The PDK used here is ASAP7 with modified .lib files: the timing, capacitance and power values were changed, while the .lef, .gds and wire RC files are unchanged. All results below are for the modified .lib, and differ from what the original PDK gives.

<file path="src/rtl/prog_loader_pkg.sv">
// Shared encodings for the serial program loader: FSM states, frame sync byte,
// abort cause codes.
`ifndef INS_START_ADDRESS
`define INS_START_ADDRESS 32'h0000_0000
`endif

package prog_loader_pkg;

  typedef enum logic [2:0] {
    S_IDLE = 3'd0,
    S_LEN  = 3'd1,
    S_DATA = 3'd2,
    S_CSUM = 3'd3,
    S_DONE = 3'd4,
    S_ERR  = 3'd5
  } load_state_t;

  typedef enum logic [1:0] {
    RX_IDLE  = 2'd0,
    RX_START = 2'd1,
    RX_DATA  = 2'd2,
    RX_STOP  = 2'd3
  } rx_state_t;

  localparam logic [7:0] SYNC_BYTE = 8'hA5;

  localparam logic [1:0] ERR_NONE = 2'd0;
  localparam logic [1:0] ERR_LEN  = 2'd1;
  localparam logic [1:0] ERR_CSUM = 2'd2;
  localparam logic [1:0] ERR_LINK = 2'd3;

endpackage

</file>
<file path="src/rtl/prog_loader_uart_rx.sv">
// 8N1 UART receiver: 2-flop synchronizer, mid-bit sampling, one-cycle
// rx_valid / rx_ferr pulses.
module uart_rx_8n1
  import prog_loader_pkg::*;
#(
  parameter int CLKS_PER_BIT = 434
) (
  input  logic       clk,
  input  logic       rst_n,
  input  logic       rx,
  output logic       rx_valid,
  output logic [7:0] rx_byte,
  output logic       rx_ferr
);

  localparam int CW = $clog2(CLKS_PER_BIT + 1);
  localparam logic [CW-1:0] FULL = CW'(CLKS_PER_BIT - 1);
  localparam logic [CW-1:0] HALF = CW'(CLKS_PER_BIT / 2 - 1);

  rx_state_t     rs;
  logic          sync1, sync2, prev;
  logic [CW-1:0] cnt;
  logic [2:0]    bitn;
  logic [7:0]    shreg;

  always_ff @(posedge clk or negedge rst_n) begin
    if (!rst_n) begin
      sync1    <= 1'b1;
      sync2    <= 1'b1;
      prev     <= 1'b1;
      rs       <= RX_IDLE;
      cnt      <= '0;
      bitn     <= '0;
      shreg    <= '0;
      rx_valid <= 1'b0;
      rx_byte  <= '0;
      rx_ferr  <= 1'b0;
    end else begin
      sync1    <= rx;
      sync2    <= sync1;
      prev     <= sync2;
      rx_valid <= 1'b0;
      rx_ferr  <= 1'b0;
      case (rs)
        RX_IDLE: begin
          cnt <= '0;
          if (prev && !sync2) rs <= RX_START;
        end
        RX_START: begin
          // A start bit that is gone by mid-bit was a glitch.
          if (cnt == HALF) begin
            cnt  <= '0;
            bitn <= '0;
            rs   <= sync2 ? RX_IDLE : RX_DATA;
          end else begin
            cnt <= cnt + 1'b1;
          end
        end
        RX_DATA: begin
          if (cnt == FULL) begin
            cnt   <= '0;
            shreg <= {sync2, shreg[7:1]};
            if (bitn == 3'd7) rs <= RX_STOP;
            else              bitn <= bitn + 1'b1;
          end else begin
            cnt <= cnt + 1'b1;
          end
        end
        RX_STOP: begin
          if (cnt == FULL) begin
            cnt <= '0;
            rs  <= RX_IDLE;
            if (sync2) begin
              rx_valid <= 1'b1;
              rx_byte  <= shreg;
            end else begin
              rx_ferr <= 1'b1;
            end
          end else begin
            cnt <= cnt + 1'b1;
          end
        end
        default: rs <= RX_IDLE;
      endcase
    end
  end

endmodule

</file>
<file path="src/rtl/prog_loader.sv">
// Serial program loader: receives an A5/length/payload/checksum frame over UART
// and writes the payload byte-by-byte into instruction memory from BASE_ADDR.
module prog_loader
  import prog_loader_pkg::*;
#(
  parameter int          CLKS_PER_BIT   = 434,
  parameter logic [31:0] BASE_ADDR      = `INS_START_ADDRESS,
  parameter int          MAX_BYTES      = 1000,
  parameter int          TIMEOUT_CYCLES = 50_000_000
) (
  input  logic        SYS_clk,
  input  logic        SYS_reset_n,
  input  logic        uart_rx,
  output logic        PC_to_mem_enable,
  output logic [7:0]  PC_to_mem_data,
  output logic [31:0] PC_to_mem_address,
  output logic        busy,
  output logic        load_done,
  output logic        load_error,
  output logic [1:0]  err_code
);

  localparam logic [31:0] TMAX = 32'(TIMEOUT_CYCLES - 1);
  localparam logic [31:0] LMAX = 32'(MAX_BYTES);

  logic        rx_valid, rx_ferr;
  logic [7:0]  rx_byte;

  load_state_t state;
  logic [31:0] len, idx, tcnt;
  logic [7:0]  acc;
  logic [1:0]  lcnt;
  logic [31:0] len_next;

  uart_rx_8n1 #(.CLKS_PER_BIT(CLKS_PER_BIT)) u_rx (
    .clk      (SYS_clk),
    .rst_n    (SYS_reset_n),
    .rx       (uart_rx),
    .rx_valid (rx_valid),
    .rx_byte  (rx_byte),
    .rx_ferr  (rx_ferr)
  );

  assign len_next = {len[23:0], rx_byte};

  always_ff @(posedge SYS_clk or negedge SYS_reset_n) begin
    if (!SYS_reset_n) begin
      state             <= S_IDLE;
      len               <= '0;
      idx               <= '0;
      tcnt              <= '0;
      acc               <= '0;
      lcnt              <= '0;
      PC_to_mem_enable  <= 1'b0;
      PC_to_mem_data    <= '0;
      PC_to_mem_address <= '0;
      busy              <= 1'b0;
      load_done         <= 1'b0;
      load_error        <= 1'b0;
      err_code          <= ERR_NONE;
    end else begin
      PC_to_mem_enable <= 1'b0;
      case (state)
        S_IDLE, S_DONE, S_ERR: begin
          tcnt <= '0;
          if (rx_valid && rx_byte == SYNC_BYTE) begin
            state      <= S_LEN;
            busy       <= 1'b1;
            load_done  <= 1'b0;
            load_error <= 1'b0;
            err_code   <= ERR_NONE;
            len        <= '0;
            idx        <= '0;
            acc        <= '0;
            lcnt       <= '0;
          end
        end
        default: begin
          if (rx_ferr) begin
            state      <= S_ERR;
            busy       <= 1'b0;
            load_error <= 1'b1;
            err_code   <= ERR_LINK;
          end else if (rx_valid) begin
            tcnt <= '0;
            case (state)
              S_LEN: begin
                len  <= len_next;
                lcnt <= lcnt + 1'b1;
                if (lcnt == 2'd3) begin
                  if (len_next == '0 || len_next > LMAX) begin
                    state      <= S_ERR;
                    busy       <= 1'b0;
                    load_error <= 1'b1;
                    err_code   <= ERR_LEN;
                  end else begin
                    state <= S_DATA;
                  end
                end
              end
              S_DATA: begin
                PC_to_mem_enable  <= 1'b1;
                PC_to_mem_data    <= rx_byte;
                PC_to_mem_address <= BASE_ADDR + idx;
                idx               <= idx + 32'd1;
                acc               <= acc + rx_byte;
                if (idx == len - 32'd1) state <= S_CSUM;
              end
              default: begin
                busy <= 1'b0;
                if (rx_byte == acc) begin
                  state     <= S_DONE;
                  load_done <= 1'b1;
                end else begin
                  state      <= S_ERR;
                  load_error <= 1'b1;
                  err_code   <= ERR_CSUM;
                end
              end
            endcase
          end else if (tcnt == TMAX) begin
            // Inter-byte gap too long: treat as a dead link.
            state      <= S_ERR;
            busy       <= 1'b0;
            load_error <= 1'b1;
            err_code   <= ERR_LINK;
          end else begin
            tcnt <= tcnt + 32'd1;
          end
        end
      endcase
    end
  end

endmodule

</file>
<file path="config.mk">
export PLATFORM = asap7
export DESIGN_NAME = prog_loader
export DESIGN_NICKNAME = d
export VERILOG_FILES = /design/src/rtl/prog_loader_pkg.sv /design/src/rtl/prog_loader_uart_rx.sv /design/src/rtl/prog_loader.sv
export SDC_FILE = /design/constraint.sdc
export NUM_CORES = 1
export LEC_CHECK = 0
export BUFFER_PORTS_ARGS = -buffer_cell BUFx3_ASAP7_75t_R
export CORE_ASPECT_RATIO = 0.75
export CORE_MARGIN = 1.5
export CORE_UTILIZATION = 30
export CORNER = TC
export DETAILED_ROUTE_END_ITERATION = 7
export MAX_ROUTING_LAYER = M5
export SYNTH_ARGS = -nofsm -noshare
export SYNTH_HDL_FRONTEND = slang
export SYNTH_SLANG_ARGS = --single-unit
export TC_NLDM_LIB_FILES = /design/modified/asap7sc7p5t_AO_RVT_TT_nldm_211120.lib /design/modified/asap7sc7p5t_INVBUF_RVT_TT_nldm_220122.lib /design/modified/asap7sc7p5t_OA_RVT_TT_nldm_211120.lib /design/modified/asap7sc7p5t_SIMPLE_RVT_TT_nldm_211120.lib /design/modified/asap7sc7p5t_SEQ_RVT_TT_nldm_220123.lib
</file>
<file path="constraint.sdc">
# times in ps, capacitances in fF
create_clock -name SYS_clk -period 370 [get_ports SYS_clk]
set_input_delay 37 -clock SYS_clk [delete_from_list [all_inputs] [get_ports SYS_clk]]
set_output_delay 37 -clock SYS_clk [all_outputs]
set_load 1 [all_outputs]
</file>
<file path="asap7_excerpts/config.mk">
# Excerpt of asap7/config.mk
# A value set with ?= is a default, which the design's own settings replace.
export DONT_USE_CELLS          = *x1p*_ASAP7* *xp*_ASAP7*
export DONT_USE_CELLS          += SDF* ICG*
export IO_PLACER_H             ?= M4
export IO_PLACER_V             ?= M5
export MIN_ROUTING_LAYER       ?= M2
export MIN_CLK_ROUTING_LAYER   ?= M4
export MAX_ROUTING_LAYER       ?= M7
</file>
<file path="asap7_excerpts/tech.lef">
# Excerpt of asap7/lef/asap7_tech_1x_201209.lef
LAYER M2
  TYPE ROUTING ;
  DIRECTION HORIZONTAL ;
  WIDTH 0.018 ;
  PITCH 0.045 0.036 ;
END M2
LAYER M3
  TYPE ROUTING ;
  DIRECTION VERTICAL ;
  PITCH 0.036 ;
  WIDTH 0.018 ;
END M3
LAYER M4
  TYPE ROUTING ;
  DIRECTION HORIZONTAL ;
  PITCH 0.048 ;
  WIDTH 0.024 ;
END M4
LAYER M5
  TYPE ROUTING ;
  DIRECTION VERTICAL ;
  PITCH 0.048 ;
  WIDTH 0.024 ;
END M5
LAYER M6
  TYPE ROUTING ;
  DIRECTION HORIZONTAL ;
  PITCH 0.064 ;
  WIDTH 0.032 ;
END M6
LAYER M7
  TYPE ROUTING ;
  DIRECTION VERTICAL ;
  PITCH 0.064 ;
  WIDTH 0.032 ;
  TYPE ROUTING ;
  DIRECTION VERTICAL ;
END M7
# Excerpt of asap7/lef/asap7sc7p5t_28_R_1x_220121a.lef
SITE asap7sc7p5t
  CLASS CORE ;
  SIZE 0.054 BY 0.270 ;
END asap7sc7p5t
</file>
<file path="asap7_excerpts/setRC.tcl">
# Excerpt of asap7/setRC.tcl
# kohm/um and fF/um, for estimates until the routed wires are extracted.
set_layer_rc -layer M2 -resistance 4.62311E-02 -capacitance 1.84542E-01
set_layer_rc -layer M3 -resistance 3.63251E-02 -capacitance 1.53955E-01
set_layer_rc -layer M4 -resistance 2.03083E-02 -capacitance 1.89434E-01
set_layer_rc -layer M5 -resistance 1.93005E-02 -capacitance 1.71593E-01
set_layer_rc -layer M6 -resistance 1.18619E-02 -capacitance 1.76146E-01
set_layer_rc -layer M7 -resistance 1.25311E-02 -capacitance 1.47030E-01
set_wire_rc -signal -resistance 3.23151E-02 -capacitance 1.73323E-01
set_wire_rc -clock -resistance 5.13971E-02 -capacitance 1.44549E-01
</file>
<file path="asap7_excerpts/modified/cells.lib">
/* modified .lib: these are not the original PDK's values */
/* Excerpt of the modified library that the flow read. Cells: for some kinds of gate, the type with
   the most total area after synthesis (run 1). Some cells of the worst setup path after synthesis
   (run 1) are included. Delay tables are given for some arcs of that path, cut to the rows and
   columns near its slews and loads. Of an arc's conditions, only those that set its delay on the
   path are kept. The other tables are samples, cut to their first index points. All files have the
   units and conditions of the first. Everything else is left out. */
/* /design/modified/asap7sc7p5t_AO_RVT_TT_nldm_211120.lib (modified) */
library (asap7sc7p5t_AO_RVT_TT_nldm_211120) {
  delay_model : table_lookup;
  capacitive_load_unit (1,ff);
  leakage_power_unit : "1pW";
  time_unit : "1ps";
  voltage_unit : "1V";
  nom_voltage : 0.7;
  lu_table_template (delay_template_7x7_x1) {
    variable_1 : input_net_transition;
    variable_2 : total_output_net_capacitance;
  }
  cell (AO32x2_ASAP7_75t_R) {
    area : 0.13122;
    pin (Y) {
      direction : output;
      function : "(A1 * A2 * A3) + (B1 * B2)";
      max_capacitance : 92.16;
      timing () {
        related_pin : "B1";
        timing_sense : positive_unate;
        timing_type : combinational;
        when : "(A1 * A2 * !A3 * B2)";
        cell_rise (delay_template_7x7_x1) {
          index_1 ("5, 10, 20");
          index_2 ("1.44, 2.88");
          values ( \
            "25.9183, 30.008", \
            "27.4323, 31.4175", \
            "30.2737, 34.3541" \
          );
        }
      }
    }
    pin (A1) {
      direction : input;
      capacitance : 0.574491;
      rise_capacitance : 0.56944;
      fall_capacitance : 0.574491;
    }
    pin (A2) {
      direction : input;
      capacitance : 0.470821;
      rise_capacitance : 0.470821;
      fall_capacitance : 0.467158;
    }
    pin (A3) {
      direction : input;
      capacitance : 0.524314;
      rise_capacitance : 0.524314;
      fall_capacitance : 0.520466;
    }
    pin (B1) {
      direction : input;
      capacitance : 0.502244;
      rise_capacitance : 0.502244;
      fall_capacitance : 0.502199;
    }
    pin (B2) {
      direction : input;
      capacitance : 0.453519;
      rise_capacitance : 0.453519;
      fall_capacitance : 0.447732;
    }
  }
  cell (AOI21x1_ASAP7_75t_R) {
    area : 0.11664;
    leakage_power () {
      value : 270.423;
    }
    pin (Y) {
      direction : output;
      function : "(!A1 * !B) + (!A2 * !B)";
      max_capacitance : 23.04;
    }
    pin (A1) {
      direction : input;
      capacitance : 1.25715;
      rise_capacitance : 1.24168;
      fall_capacitance : 1.25715;
    }
    pin (A2) {
      direction : input;
      capacitance : 1.08852;
      rise_capacitance : 1.08852;
      fall_capacitance : 1.08759;
    }
    pin (B) {
      direction : input;
      capacitance : 1.28184;
      rise_capacitance : 1.28184;
      fall_capacitance : 1.27961;
    }
  }
}
/* /design/modified/asap7sc7p5t_INVBUF_RVT_TT_nldm_220122.lib (modified) */
library (asap7sc7p5t_INVBUF_RVT_TT_nldm_211120) {
  lu_table_template (delay_template_7x7_x1) {
    variable_1 : input_net_transition;
    variable_2 : total_output_net_capacitance;
  }
  cell (BUFx2_ASAP7_75t_R) {
    area : 0.0729;
    leakage_power () {
      value : 261.938;
    }
    pin (Y) {
      direction : output;
      function : "A";
      max_capacitance : 92.16;
      timing () {
        related_pin : "A";
        timing_sense : positive_unate;
        timing_type : combinational;
        cell_rise (delay_template_7x7_x1) {
          index_1 ("5, 10, 20");
          index_2 ("1.44, 2.88");
          values ( \
            "14.0541, 16.8057", \
            "15.5293, 18.2231", \
            "18.2103, 20.9223" \
          );
        }
      }
    }
    pin (A) {
      direction : input;
      capacitance : 0.726619;
      rise_capacitance : 0.726619;
      fall_capacitance : 0.726553;
    }
  }
  cell (INVx1_ASAP7_75t_R) {
    area : 0.04374;
    leakage_power () {
      value : 64.4601;
    }
    pin (Y) {
      direction : output;
      function : "!A";
      max_capacitance : 46.08;
      timing () {
        related_pin : "A";
        timing_sense : negative_unate;
        timing_type : combinational;
        cell_rise (delay_template_7x7_x1) {
          index_1 ("5, 10, 20");
          index_2 ("0.72, 1.44, 2.88");
          values ( \
            "5.80201, 8.26665, 13.0834", \
            "7.30746, 9.75736, 14.5428", \
            "9.73829, 12.8256, 17.7783" \
          );
        }
      }
    }
    pin (A) {
      direction : input;
      capacitance : 0.781109;
      rise_capacitance : 0.781109;
      fall_capacitance : 0.780755;
    }
  }
}
/* /design/modified/asap7sc7p5t_OA_RVT_TT_nldm_211120.lib (modified) */
library (asap7sc7p5t_OA_RVT_TT_nldm_211120) {
  lu_table_template (delay_template_7x7_x1) {
    variable_1 : input_net_transition;
    variable_2 : total_output_net_capacitance;
  }
  cell (OA21x2_ASAP7_75t_R) {
    area : 0.10206;
    leakage_power () {
      value : 371.648;
    }
    pin (Y) {
      direction : output;
      function : "(A1 * B) + (A2 * B)";
      max_capacitance : 92.16;
      timing () {
        related_pin : "A1";
        timing_sense : positive_unate;
        timing_type : combinational;
        cell_rise (delay_template_7x7_x1) {
          index_1 ("5, 10");
          index_2 ("1.44, 2.88, 5.76");
          values ( \
            "14.7244, 17.2989, 21.7673", \
            "15.7861, 18.3588, 22.8217" \
          );
        }
      }
    }
    pin (A1) {
      direction : input;
      capacitance : 0.582418;
      rise_capacitance : 0.574502;
      fall_capacitance : 0.582418;
    }
    pin (A2) {
      direction : input;
      capacitance : 0.614136;
      rise_capacitance : 0.61312;
      fall_capacitance : 0.614136;
    }
    pin (B) {
      direction : input;
      capacitance : 0.601287;
      rise_capacitance : 0.601287;
      fall_capacitance : 0.593367;
    }
  }
}
/* /design/modified/asap7sc7p5t_SIMPLE_RVT_TT_nldm_211120.lib (modified) */
library (asap7sc7p5t_SIMPLE_RVT_TT_nldm_211120) {
  lu_table_template (delay_template_7x7_x1) {
    variable_1 : input_net_transition;
    variable_2 : total_output_net_capacitance;
  }
  power_lut_template (power_template_7x7_x1) {
    variable_1 : input_transition_time;
    variable_2 : total_output_net_capacitance;
  }
  cell (AND3x1_ASAP7_75t_R) {
    area : 0.08748;
    leakage_power () {
      value : 246.862;
    }
    pin (Y) {
      direction : output;
      function : "(A * B * C)";
      max_capacitance : 46.08;
    }
    pin (A) {
      direction : input;
      capacitance : 0.583857;
      rise_capacitance : 0.583211;
      fall_capacitance : 0.583857;
    }
    pin (B) {
      direction : input;
      capacitance : 0.547485;
      rise_capacitance : 0.547485;
      fall_capacitance : 0.53569;
    }
    pin (C) {
      direction : input;
      capacitance : 0.546767;
      rise_capacitance : 0.546767;
      fall_capacitance : 0.533884;
    }
  }
  cell (AND4x1_ASAP7_75t_R) {
    area : 0.10206;
    pin (Y) {
      direction : output;
      function : "(A * B * C * D)";
      max_capacitance : 46.08;
      timing () {
        related_pin : "D";
        timing_sense : positive_unate;
        timing_type : combinational;
        cell_rise (delay_template_7x7_x1) {
          index_1 ("10, 20, 40");
          index_2 ("0.72, 1.44");
          values ( \
            "29.582, 33.6172", \
            "31.0937, 35.1223", \
            "33.6165, 37.6984" \
          );
        }
      }
    }
    pin (A) {
      direction : input;
      capacitance : 0.588674;
      rise_capacitance : 0.587528;
      fall_capacitance : 0.588674;
    }
    pin (B) {
      direction : input;
      capacitance : 0.546996;
      rise_capacitance : 0.546996;
      fall_capacitance : 0.535757;
    }
    pin (C) {
      direction : input;
      capacitance : 0.543811;
      rise_capacitance : 0.543811;
      fall_capacitance : 0.530729;
    }
    pin (D) {
      direction : input;
      capacitance : 0.562101;
      rise_capacitance : 0.562101;
      fall_capacitance : 0.549254;
    }
  }
  cell (FAx1_ASAP7_75t_R) {
    area : 0.20412;
    leakage_power () {
      value : 309.796;
    }
    pin (CON) {
      direction : output;
      function : "(!A * !B) + (!A * !CI) + (!B * !CI)";
      max_capacitance : 46.08;
      timing () {
        related_pin : "A";
        timing_sense : negative_unate;
        timing_type : combinational;
        cell_rise (delay_template_7x7_x1) {
          index_1 ("5, 10, 20");
          index_2 ("0.72, 1.44");
          values ( \
            "14.572, 18.8466", \
            "15.7858, 20.1012", \
            "17.9577, 22.2677" \
          );
        }
      }
    }
    pin (SN) {
      direction : output;
      function : "(A * B * !CI) + (A * !B * CI) + (!A * B * CI) + (!A * !B * !CI)";
      max_capacitance : 46.08;
    }
    pin (A) {
      direction : input;
      capacitance : 1.99139;
      rise_capacitance : 1.98739;
      fall_capacitance : 1.99139;
    }
    pin (B) {
      direction : input;
      capacitance : 2.17641;
      rise_capacitance : 2.17549;
      fall_capacitance : 2.17641;
    }
    pin (CI) {
      direction : input;
      capacitance : 1.62896;
      rise_capacitance : 1.62661;
      fall_capacitance : 1.62896;
    }
  }
  cell (NAND2x1_ASAP7_75t_R) {
    area : 0.08748;
    leakage_power () {
      value : 158.75;
    }
    pin (Y) {
      direction : output;
      function : "(!A) + (!B)";
      max_capacitance : 46.08;
      internal_power () {
        related_pin : "B";
        rise_power (power_template_7x7_x1) {
          index_1 ("5, 10");
          index_2 ("0.72, 1.44, 2.88");
          values ( \
            "0.122154, 0.127013, 0.130949", \
            "0.117348, 0.121155, 0.125559" \
          );
        }
      }
    }
    pin (A) {
      direction : input;
      capacitance : 1.00999;
      rise_capacitance : 1.00999;
      fall_capacitance : 0.97305;
    }
    pin (B) {
      direction : input;
      capacitance : 1.01014;
      rise_capacitance : 1.00862;
      fall_capacitance : 1.01014;
    }
  }
  cell (NAND2x2_ASAP7_75t_R) {
    area : 0.1458;
    pin (Y) {
      direction : output;
      function : "(!A) + (!B)";
      max_capacitance : 92.16;
      timing () {
        related_pin : "A";
        timing_sense : negative_unate;
        timing_type : combinational;
        cell_rise (delay_template_7x7_x1) {
          index_1 ("20, 40, 80");
          index_2 ("1.44, 2.88");
          values ( \
            "12.5169, 14.952", \
            "16.9523, 20.2267", \
            "23.1224, 27.745" \
          );
        }
      }
    }
    pin (A) {
      direction : input;
      capacitance : 1.96049;
      rise_capacitance : 1.96049;
      fall_capacitance : 1.88449;
    }
    pin (B) {
      direction : input;
      capacitance : 2.08031;
      rise_capacitance : 2.0789;
      fall_capacitance : 2.08031;
    }
  }
  cell (NOR2x1_ASAP7_75t_R) {
    area : 0.08748;
    leakage_power () {
      value : 114.067;
    }
    pin (Y) {
      direction : output;
      function : "(!A * !B)";
      max_capacitance : 46.08;
    }
    pin (A) {
      direction : input;
      capacitance : 1.4019;
      rise_capacitance : 1.34924;
      fall_capacitance : 1.4019;
    }
    pin (B) {
      direction : input;
      capacitance : 1.42405;
      rise_capacitance : 1.42405;
      fall_capacitance : 1.42059;
    }
  }
  cell (NOR3x2_ASAP7_75t_R) {
    area : 0.2916;
    pin (Y) {
      direction : output;
      function : "(!A * !B * !C)";
      max_capacitance : 92.16;
      timing () {
        related_pin : "C";
        timing_sense : negative_unate;
        timing_type : combinational;
        cell_fall (delay_template_7x7_x1) {
          index_1 ("10, 20, 40");
          index_2 ("5.76, 11.52, 23.04");
          values ( \
            "19.5691, 28.4491, 46.0305", \
            "22.6322, 31.6423, 49.0638", \
            "29.2874, 38.3728, 55.6794" \
          );
        }
      }
    }
    pin (A) {
      direction : input;
      capacitance : 3.72799;
      rise_capacitance : 3.72799;
      fall_capacitance : 3.71701;
    }
    pin (B) {
      direction : input;
      capacitance : 3.6458;
      rise_capacitance : 3.50311;
      fall_capacitance : 3.6458;
    }
    pin (C) {
      direction : input;
      capacitance : 3.36319;
      rise_capacitance : 3.20487;
      fall_capacitance : 3.36319;
    }
  }
  cell (OR3x1_ASAP7_75t_R) {
    area : 0.08748;
    leakage_power () {
      value : 130.398;
    }
    pin (Y) {
      direction : output;
      function : "(A) + (B) + (C)";
      max_capacitance : 46.08;
      timing () {
        related_pin : "A";
        timing_sense : positive_unate;
        timing_type : combinational;
        cell_rise (delay_template_7x7_x1) {
          index_1 ("5, 10");
          index_2 ("0.72, 1.44, 2.88");
          values ( \
            "7.18454, 8.8371, 11.9776", \
            "8.08942, 9.73885, 12.8843" \
          );
        }
      }
    }
    pin (A) {
      direction : input;
      capacitance : 0.544188;
      rise_capacitance : 0.544188;
      fall_capacitance : 0.542259;
    }
    pin (B) {
      direction : input;
      capacitance : 0.508817;
      rise_capacitance : 0.498404;
      fall_capacitance : 0.508817;
    }
    pin (C) {
      direction : input;
      capacitance : 0.50908;
      rise_capacitance : 0.497695;
      fall_capacitance : 0.50908;
    }
  }
  cell (TIEHIx1_ASAP7_75t_R) {
    area : 0.04374;
    leakage_power () {
      value : 2.01672;
    }
    pin (H) {
      direction : output;
      function : "1";
    }
  }
  cell (XNOR2x2_ASAP7_75t_R) {
    area : 0.16038;
    leakage_power () {
      value : 326.421;
    }
    pin (Y) {
      direction : output;
      function : "(A * B) + (!A * !B)";
      max_capacitance : 92.16;
      timing () {
        related_pin : "A";
        timing_sense : positive_unate;
        timing_type : combinational;
        when : "B";
        cell_rise (delay_template_7x7_x1) {
          index_1 ("5, 10");
          index_2 ("1.44, 2.88, 5.76");
          values ( \
            "18.5456, 21.6754, 27.0504", \
            "19.5234, 22.6529, 28.0289" \
          );
        }
      }
      internal_power () {
        related_pin : "B";
        when : "!A";
        rise_power (power_template_7x7_x1) {
          index_1 ("5, 10, 20");
          index_2 ("1.44, 2.88");
          values ( \
            "0.377062, 0.383097", \
            "0.374014, 0.379799", \
            "0.369525, 0.37531" \
          );
        }
      }
    }
    pin (A) {
      direction : input;
      capacitance : 1.12828;
      rise_capacitance : 1.12334;
      fall_capacitance : 1.12828;
    }
    pin (B) {
      direction : input;
      capacitance : 1.0908;
      rise_capacitance : 1.0908;
      fall_capacitance : 0.969493;
    }
  }
}
/* /design/modified/asap7sc7p5t_SEQ_RVT_TT_nldm_220123.lib (modified) */
library (asap7sc7p5t_SEQ_RVT_TT_nldm_220123) {
  lu_table_template (delay_template_7x7) {
    variable_1 : input_net_transition;
    variable_2 : total_output_net_capacitance;
  }
  power_lut_template (passive_power_template_7x1) {
    variable_1 : input_transition_time;
  }
  cell (DFFASRHQNx1_ASAP7_75t_R) {
    area : 0.37908;
    leakage_power () {
      value : 467.459;
    }
    pin (QN) {
      direction : output;
      function : "IQN";
      max_capacitance : 46.08;
      timing () {
        related_pin : "CLK";
        timing_sense : non_unate;
        timing_type : rising_edge;
        cell_rise (delay_template_7x7) {
          index_1 ("5, 10");
          index_2 ("2.88, 5.76, 11.52");
          values ( \
            "53.9513, 65.6602, 85.8112", \
            "55.3862, 67.0959, 87.2471" \
          );
        }
      }
    }
    pin (CLK) {
      direction : input;
      capacitance : 0.634172;
      rise_capacitance : 0.634172;
      fall_capacitance : 0.631702;
      internal_power () {
        when : "(!D * !RESETN * !SETN * !QN)";
        rise_power (passive_power_template_7x1) {
          index_1 ("5, 10, 20");
          values ( \
            "0.291045, 0.287878, 0.282559" \
          );
        }
      }
    }
    pin (D) {
      direction : input;
      capacitance : 0.7695;
      rise_capacitance : 0.7695;
      fall_capacitance : 0.765494;
    }
    pin (RESETN) {
      direction : input;
      capacitance : 1.01351;
      rise_capacitance : 1.01351;
      fall_capacitance : 1.01013;
    }
    pin (SETN) {
      direction : input;
      capacitance : 1.47885;
      rise_capacitance : 1.47582;
      fall_capacitance : 1.47885;
    }
    ff (IQN,IQNN) {
      clear : "!SETN";
      clocked_on : "CLK";
      next_state : "!D";
      preset : "!RESETN";
    }
  }
}
</file>
Results with the modified .lib:
Word-level counts from Yosys, hierarchy flattened
Index checks and enable logic that the tools add are counted.
{ "totals": {"out_inout_bits": 46, "in_bits": 3, "word_cells": 178, "register_bits": 190} }
{ "classes": {"order_cmp": 1, "bitwise": 2, "add_sub_neg": 7, "reduce_logical": 28, "eq_ne": 30, "muxes": 87} }
{ "op_table": {"columns": ["cell", "n"], "rows": [
  ["two-way mux 32 bit", 13],
  ["adder 32 x 1 -> 32 bit (second input constant)", 2],
  ["two-way mux 8 bit", 5],
  ["two-way mux 2 bit", 18],
  ["two-way mux 3 bit", 11],
  ["equality test 32 x 26 -> 1 bit (second input constant)", 1],
  ["equality test 32 bit", 1],
  ["greater-than comparator 32 x 10 -> 1 bit (second input constant)", 1],
  ["logical NOT 32 bit", 1],
  ["subtractor 32 x 1 -> 32 bit (second input constant)", 1],
  ["two-way mux 1 bit", 31],
  ["case mux 9 bit (3 select lines)", 1],
  ["inequality test 5 bit (second input constant)", 4],
  ["AND reduction 4 bit", 5],
  ["two-way mux 9 bit", 2],
  ["AND reduction 5 bit", 3],
  ["inequality test 2 x 1 -> 1 bit (second input constant)", 6],
  ["case mux 3 bit (2 select lines)", 2],
  ["nonzero test 2 bit", 5],
  ["adder 9 x 1 -> 9 bit (second input constant)", 1],
  ["equality test 3 bit (second input constant)", 3],
  ["equality test 9 x 8 -> 1 bit (second input constant)", 1],
  ["equality test 9 bit (second input constant)", 1],
  ["adder 8 bit", 1],
  ["26 further kinds", 35]
]} }

Longest topological paths before layout
Gate-level depths: netlist (run 1).
{ "logic_depth": {"word_depth": 8, "mapped_depth": 13, "ltp_nobuf": 13} }

Modules after synthesis
Synthesis (run 1) repeated with hierarchy kept, for this count alone.
{ "unflattened": {"cells_unflattened": 999, "area_unflattened_um2": 152.419} }
{ "modules_own_cells": {"columns": ["module", "seq_area_each_um2", "cells_per_inst", "area_each_um2", "instances"], "rows": [
  ["prog_loader", 58.757, 841, 127.765, 1],
  ["uart_rx_8n1", 13.268, 158, 24.655, 1]
]} }

Least setup slack after synthesis (run 1)
No wires, ideal clock.
{ "synth_path": {"path_type": "reg2reg", "from": "register len[13]", "to": "register err_code[0]", "path_stages_with_launch": 9, "arrival_ps": 342.0, "path_slack_ps": 10.8, "setup_ps": 17.2, "path_cell_list": "DFFASRHQNx1 AND4x1 AND5x2 AND5x1 AND4x1 AND4x2 NOR3x2 NAND2x2 AO32x2"} }
{ "synth_between": {"elab_chain_cells": 4} }
{ "synth_rtl": {"columns": ["item", "line", "text"], "rows": [
  ["from (decl)", "prog_loader.sv:30", "logic [31:0] len, idx, tcnt;"],
  ["from (signal assigned)", "prog_loader.sv:88", "len <= len_next;"],
  ["greater-than comparator 32 x 10 -> 1 bit / logical NOT 32 bit (equally long branches)", "prog_loader.sv:91", "if (len_next == '0 || len_next > LMAX) begin"],
  ["logical OR 1 bit *", "prog_loader.sv:91", null],
  ["inequality test 5 bit (no source line) *", null, null],
  ["AND reduction 6 bit (no source line) *", null, null],
  ["to (signal assigned)", "prog_loader.sv:83", "err_code <= ERR_LINK;"],
  ["to (signal assigned)", "prog_loader.sv:95", "err_code <= ERR_LEN;"],
  ["to (signal assigned)", "prog_loader.sv:117", "err_code <= ERR_CSUM;"],
  ["to (decl)", "prog_loader.sv:20", "output logic [1:0] err_code"]
]} }
Mark *: on every way between the ends. The rest lies on a longest branch, timed or not.
A chain may end at the register's enable or synchronous reset.

Final worst setup path (run 1)
{ "layout_path": {"from": "register len[11]", "to": "register err_code[0]"} }
Same word-level chain as after synthesis.

The excerpt's cells in the synthesized netlist (run 1)
{ "synth_cells_by_type": {"columns": ["cell", "n", "area_um2"], "rows": [
  ["DFFASRHQNx1", 190, 72.025],
  ["XNOR2x2", 51, 8.179],
  ["NAND2x1", 73, 6.386],
  ["AND3x1", 71, 6.211],
  ["OA21x2", 57, 5.817],
  ["OR3x1", 51, 4.461],
  ["INVx1", 101, 4.418],
  ["BUFx2", 38, 2.770],
  ["AOI21x1", 22, 2.566],
  ["AND4x1", 23, 2.347],
  ["NOR2x1", 18, 1.575],
  ["FAx1", 6, 1.225],
  ["NOR3x2", 1, 0.292],
  ["NAND2x2", 1, 0.146],
  ["AO32x2", 1, 0.131],
  ["TIEHIx1", 1, 0.044],
  ["other types (23)", 270, 31.726],
  ["total", 975, 150.320]
]} }

Worst setup path after synthesis (run 1), arc by arc
No wires, ideal clock.
{ "synth_launch": {"path_type": "reg2reg", "launch_clock_arrival_ps": 0.0} }
{ "synth_arcs": {"columns": ["cell", "arc", "edges", "input_transition_ps", "fanout", "load_cap_fF", "cell_delay_ps", "t_out_ps"], "rows": [
  ["DFFASRHQNx1", "CLK to QN", "rise to rise", 0.0, 7, 6.26, 66.0, 66.0],
  ["AND4x1", "C to Y", "rise to rise", 55.9, 3, 1.88, 42.4, 108.4],
  ["AND5x2", "E to Y", "rise to rise", 24.6, 6, 3.96, 47.8, 156.2],
  ["AND5x1", "D to Y", "rise to rise", 27.3, 1, 0.56, 41.6, 197.9],
  ["AND4x1", "D to Y", "rise to rise", 15.5, 2, 1.13, 32.7, 230.6],
  ["AND4x2", "D to Y", "rise to rise", 17.7, 1, 3.20, 42.3, 272.9],
  ["NOR3x2", "C to Y", "rise to fall", 24.5, 7, 6.28, 24.9, 297.9],
  ["NAND2x2", "A to Y", "fall to rise", 31.1, 3, 2.20, 16.5, 314.4],
  ["AO32x2", "B1 to Y", "rise to rise", 17.3, 1, 0.77, 27.6, 342.0]
]} }
{ "synth_path_end": {"arrival_ps": 342.0, "required_ps": 352.8, "path_slack_ps": 10.8} }

Results with the modified .lib:
==> results of run 1 <==
[per-stage QoR]
stage / setup slack, ps / instances / utilization, % / total power [mW]
final: 12.24 / 1434 / 36.10 / 1.112
after global routing: 6.217 / 1434 / 36.10 / 1.144
after CTS: 10.35 / 1433 / 36.09 / 1.119
after detailed placement: 20.91 / 1395 / 34.21 / 0.4683
after global placement: 25.89 / 1395 / 34.21 / 0.4676
after floorplan: 10.84 / 1164 / - / 0.4478
[worst max path at each step]
stage,startpoint,slack [ps],depth (start not counted),end
CTS,len[11],10,8,err_code[0]
global placement,len[14],26,8,err_code[0]
global route,len[14],6,8,err_code[0]
floorplan,len[13],11,8,err_code[0]
detailed placement,len[14],21,8,err_code[0]
finish,len[11],12,8,err_code[0]
[cell type report]
| type | count | area, µm² | share of cell area, % |
|---|---|---|---|
| inverter | 102 | 4.476 | 2.506 |
| tie | 190 | 8.311 | 4.652 |
| multi-input combinational | 644 | 71.00 | 39.75 |
| sequential | 190 | 72.03 | 40.32 |
| timing repair buffer | 98 | 8.792 | 4.922 |
| clock buffer | 22 | 6.386 | 3.575 |
| tap | 178 | 5.190 | 2.906 |
| clock inverter | 10 | 2.449 | 1.371 |
[layer usage]
layer | global-route usage (%) | vias up
M7 | - | -
M6 | - | 0
M5 | 0.8358 | 0
M4 | 2.159 | 44
M3 | 9.788 | 517
M2 | 16.20 | 5916
M1 | - | 3681
[timing repair]
item	CTS	global route
endpoints found under the setup margin	0	0
endpoints found under the hold margin	25	1
hold buffers	6	1
[critical path, cell delays in order, from the launching register on]
cell         delay, ps
DFFASRHQNx1         51
AND4x1              38
AND5x2              50
AND5x1              42
AND4x1              36
AND4x2              43
NOR3x2              26
NAND2x2             18
AO32x2              28
[state kept, by name, indices dropped and copies added (netlist names), 8 cells and up]
signal	flops
u_rx.cnt	9
PC_to_mem_data	8
PC_to_mem_address	32
tcnt	32
len	32
u_rx.shreg	8
idx	32
u_rx.rx_byte	8
acc	8
[power by group through the flow]
stage | combinational, mW | sequential [mW] | clock, mW
2_1_floorplan | 0.0514 | 0.396 | 0
3_3_place_gp | 0.0695 | 0.398 | 0
3_5_place_dp | 0.0701 | 0.398 | 0
4_1_cts | 0.0710 | 0.390 | 0.658
5_1_grt | 0.0766 | 0.390 | 0.677
6_report | 0.0712 | 0.390 | 0.651
[cell families (layout without fill, tap and decap cells)]
logic type      count (synthesis)  after routing  share of synthesized area [%]
flops                         190            190                          47.91
simple gates                  374            374                          23.37
buf+inv                       140            232                          4.821
compound gates                180            180                          14.09
xor+xnor                       84             84                          8.962
other cells                     1            190                        0.02910
fa+ha+maj                       6              6                         0.8147
[cells in the mapped netlist (28+ instances only)]
cell type	n
XNOR2x2	51
OAI22x1	36
AND3x1	71
OA21x2	57
OR4x1	28
AND2x2	53
OR3x1	51
BUFx2	38
INVx1	101
NAND2x1	73
XOR2x2	33
DFFASRHQNx1	190
==> results.ini, run 1 <==
[die]
die_w_um=28.85
core-area_um2=494.8
initial_utilization_pct=30.38
die-area_um2=645.7
fp.dieH_um=22.39
io_pins=49
floorplan.rows=71

[worst_setup_path]
crit_arrival_ps=412
reg2reg_from=len[11]
crit_fanout=7
cp-start-kind=register
reg2reg_depth=8
crit_path_end_kind=register
r2r_end=err_code[0]
r2r_slack_ps=12
crit_type=reg2reg
cp.required_ps=424

[grt]
grt_first_pass_wirelength_um=4872
grt_pass1_vias=8822
grt_overflow=0
grt_max_degree=90
grt_util_all_layers_pct=7.627

[clocking]
post-cts-setup-buffer-count=0
numCtsBuffers=17
clkSlewWorstSetupHoldPaths_ps=18
cts.sinks=190
ctsResizeCount=0
worstSkewPairLatency_ps=76
h-tree-depth=4
clock_path_buffers=2
root_buffer=BUFx8
cts_tree=done

[routing]
via_count=10158
avgRoutedWirePerCell_um=2.175
dr.max_layer_used=M5
vias_per_cell=7.084
detail-route-antenna-nets=0
m3_wirelength_um=1342
drt_iter0_drc=250
routed-wl-m4_um=282
wl_m2_um=1458
routed_wl_um=3119
first_pass_iters=4
drc=0

[synthesis]
synth-seq-cells=190
netlist_instances=975
synth_cell_types=39
synth_area_um2=150.3
synth_top_flop_cell=DFFASRHQNx1
synthArstFlopShare_pct=100.0
synth_area_leaders=DFFASRHQNx1, XNOR2x2, NAND2x1
synth_area_per_cell_um2=0.1542
synth_top_area_share_pct=47.91
synth_warnings=1
synth-seq-area-share_pct=47.91
yosysTopAreaCell=DFFASRHQNx1

[timing]
slew_headroom_pct=38.88
clock-skew-final_ps=8.730
fin_crit_ps=357.8
grt_setup_unrepaired=no
hold_viol_final=0
setup_tns_ps=0
holdWs_ps=9.372
finalCritPeriodShare_pct=96.69
setup_viol_count_final=0
clock.fmax_mhz=2795
drv_slew=0
worst_pin_slew_ps=195.6

[finish]
drive_gt1_share_pct=29.06
final_area_um2=178.6
area_growth_pct=18.84
antennaDiodeCount=0
nFillCells=2305
final_cell_mix=DFFASRHQNx1, TIEHIx1, INVx1
finalNetCount=1252

[power]
switchingPower_mw=0.4311
power.density_mw_per_mm2=6224
vdd_drop_max_mv=3.961
power_frac_comb_pct=6.4
seqPwrFrac_pct=35.0
p_leak_nw=275.9
internal-power_mw=0.6805
pwr-share-clk_pct=58.6
switching_share_pct=38.77

[placed_design]
gp_congestion=0.6297
io_buffers=48
place_area_um2=169.3
dp_hpwl_um=2292

[outcome]
outcome=finished clean

[hold_path]
min_path_type=in2async

[job]
maxCapViolCount=0

Power figures use the tool's default switching activity.
==> run 2, diff against run 1 <==
--- a/config.mk
+++ b/config.mk
@@ -10,6 +10,7 @@
 export CORE_MARGIN = 1.5
 export CORE_UTILIZATION = 30
 export CORNER = TC
+export CTS_BUF_LIST = BUFx16f_ASAP7_75t_R
 export DETAILED_ROUTE_END_ITERATION = 7
 export MAX_ROUTING_LAYER = M5
 export SYNTH_ARGS = -nofsm -noshare
Results with the modified .lib:
==> run 2 against run 1 <==
Sequential share of layout area is essentially flat. Power decreased by 0.68%. Utilization about the same. Setup slack lost 7.2 ps. Final area hardly changed. Via count fell by 0.13%. Register-to-register slack worse by 7 ps. Largest power group unchanged. Highest routed layer unchanged.
==> results.ini, run 2 (synthesis results as in run 1) <==
[power]
vdd_drop_max_mv=4.222
report.power.total_mw=1.104
p_leak_nw=275.4
power.density_mw_per_mm2=6188

[clocking]
ctsResizeCount=0
ctsHoldBuffers=6
post-cts-setup-buffer-count=0
h-tree-depth=4
clkSlewWorstSetupHoldPaths_ps=15
root_buffer=BUFx16f
numCtsBuffers=17
cts_tree=done
clock_path_buffers=2
worstSkewPairLatency_ps=65
cts.sinks=190

[timing]
setup_tns_ps=0
clock-skew-final_ps=14.66
finalCritPeriodShare_pct=98.65
fin_crit_ps=365.0
grt_setup_unrepaired=no
worst_pin_slew_ps=192.6
setup_viol_count_final=0
hold_viol_final=0
clock.fmax_mhz=2740
drv_slew=0
slew_headroom_pct=39.81

[finish]
drive_gt1_share_pct=29.00
antennaDiodeCount=0
final_cell_mix=DFFASRHQNx1, TIEHIx1, INVx1
area_growth_pct=18.72
final_cells=1433
finalNetCount=1251

[worst_setup_path]
startpoint=len[13]
cp_num_buf_inv=0
crit_path_end_kind=register
max_stage_delay_ps=50
crit_fanout=7
cpMostUsedCell=AND4x1
reg2reg_depth=8
slowest_stage=DFFASRHQNx1
crit_type=reg2reg
r2r_slack_ps=5
cp-start-kind=register
reg2reg_from=len[13]
cp_top_family=simple AND/OR/NAND/NOR gates
worstPathCellList=AND4x1, AND5x2, AND5x1, AND4x1, AND4x2, NOR3x2, NAND2x2, AO32x2
crit_arrival_ps=402
r2r_end=err_code[0]
cp.required_ps=407

[placed_design]
gp_congestion=0.6297
dp_hpwl_um=2292
dp.cells=1395
io_buffers=48

[routing]
via_count=10145
first_pass_iters=4
routed-wl-m4_um=287
avgRoutedWirePerCell_um=2.170
dr.max_layer_used=M5
detail-route-antenna-nets=0
m3_wirelength_um=1334
vias_per_cell=7.080
routed_wl_um=3110
wl_m2_um=1446
drt_iter0_drc=210
drc=0

[grt]
grt_first_pass_wirelength_um=4860
grt_pass1_vias=8816
grt_util_all_layers_pct=7.598
grt_overflow=0
grt_max_degree=90

[die]
die-area_um2=645.7
fp.dieH_um=22.39
floorplan.rows=71
io_pins=49
initial_utilization_pct=30.38
die_w_um=28.85
core-area_um2=494.8

[job]
maxCapViolCount=0

[outcome]
outcome=finished clean

[hold_path]
min_path_type=in2async

-- run 2: metal layers --
metal / global-route usage, % / vias to the layer above
M3: 9.798 / 555
M4: 1.939 / 45
M2: 16.12 / 5866
M7: - / -
M1: - / 3679
M5: 1.008 / 0
M6: - / 0
-- run 2: stage by stage --
stage	setup slack [ps]	hold slack, ps	utilization [%]	instance area (µm²)
after floorplan	10.84	14.87	-	158.6
after global placement	25.89	40.23	34.21	169.3
after detailed placement	20.91	40.58	34.21	169.3
after CTS	10.98	6.814	36.07	178.5
after global routing	3.275	6.474	36.07	178.5
final	4.987	5.357	36.07	178.5
-- run 2: layout make-up --
type | count | area (µm²)
clock buffers | 19 | 6.094
clock inverters | 13 | 2.639
fillers | 2309 | 316.4
inverters | 102 | 4.476
multi-input cells | 644 | 71.00
flip-flops and latches | 190 | 72.03
well taps | 178 | 5.190
tie cells | 190 | 8.311
repair buffers | 97 | 8.719
-- run 2: worst register-to-register path, stage by stage, from the launching register on --
cell         delay [ps]
DFFASRHQNx1          50
AND4x1               40
AND5x2               50
AND5x1               43
AND4x1               36
AND4x2               44
NOR3x2               27
NAND2x2              19
AO32x2               29
-- run 2: worst max path at each step --
stage	end	slack, ps	depth (start not counted)
after floorplan	err_code[0]	11	8
after global placement	err_code[0]	26	8
after detailed placement	err_code[0]	21	8
after CTS	err_code[0]	11	8
after global routing	err_code[0]	3	8
final	err_code[0]	5	8
-- run 2: report_power, final --
part           switching, mW  total (mW)  leakage [nW]  internal [mW]
clock network          0.361       0.643          21.0          0.282
logic                 0.0557      0.0712           211         0.0152
registers             0.0143       0.390          43.4          0.376
total                  0.431        1.10           275          0.673
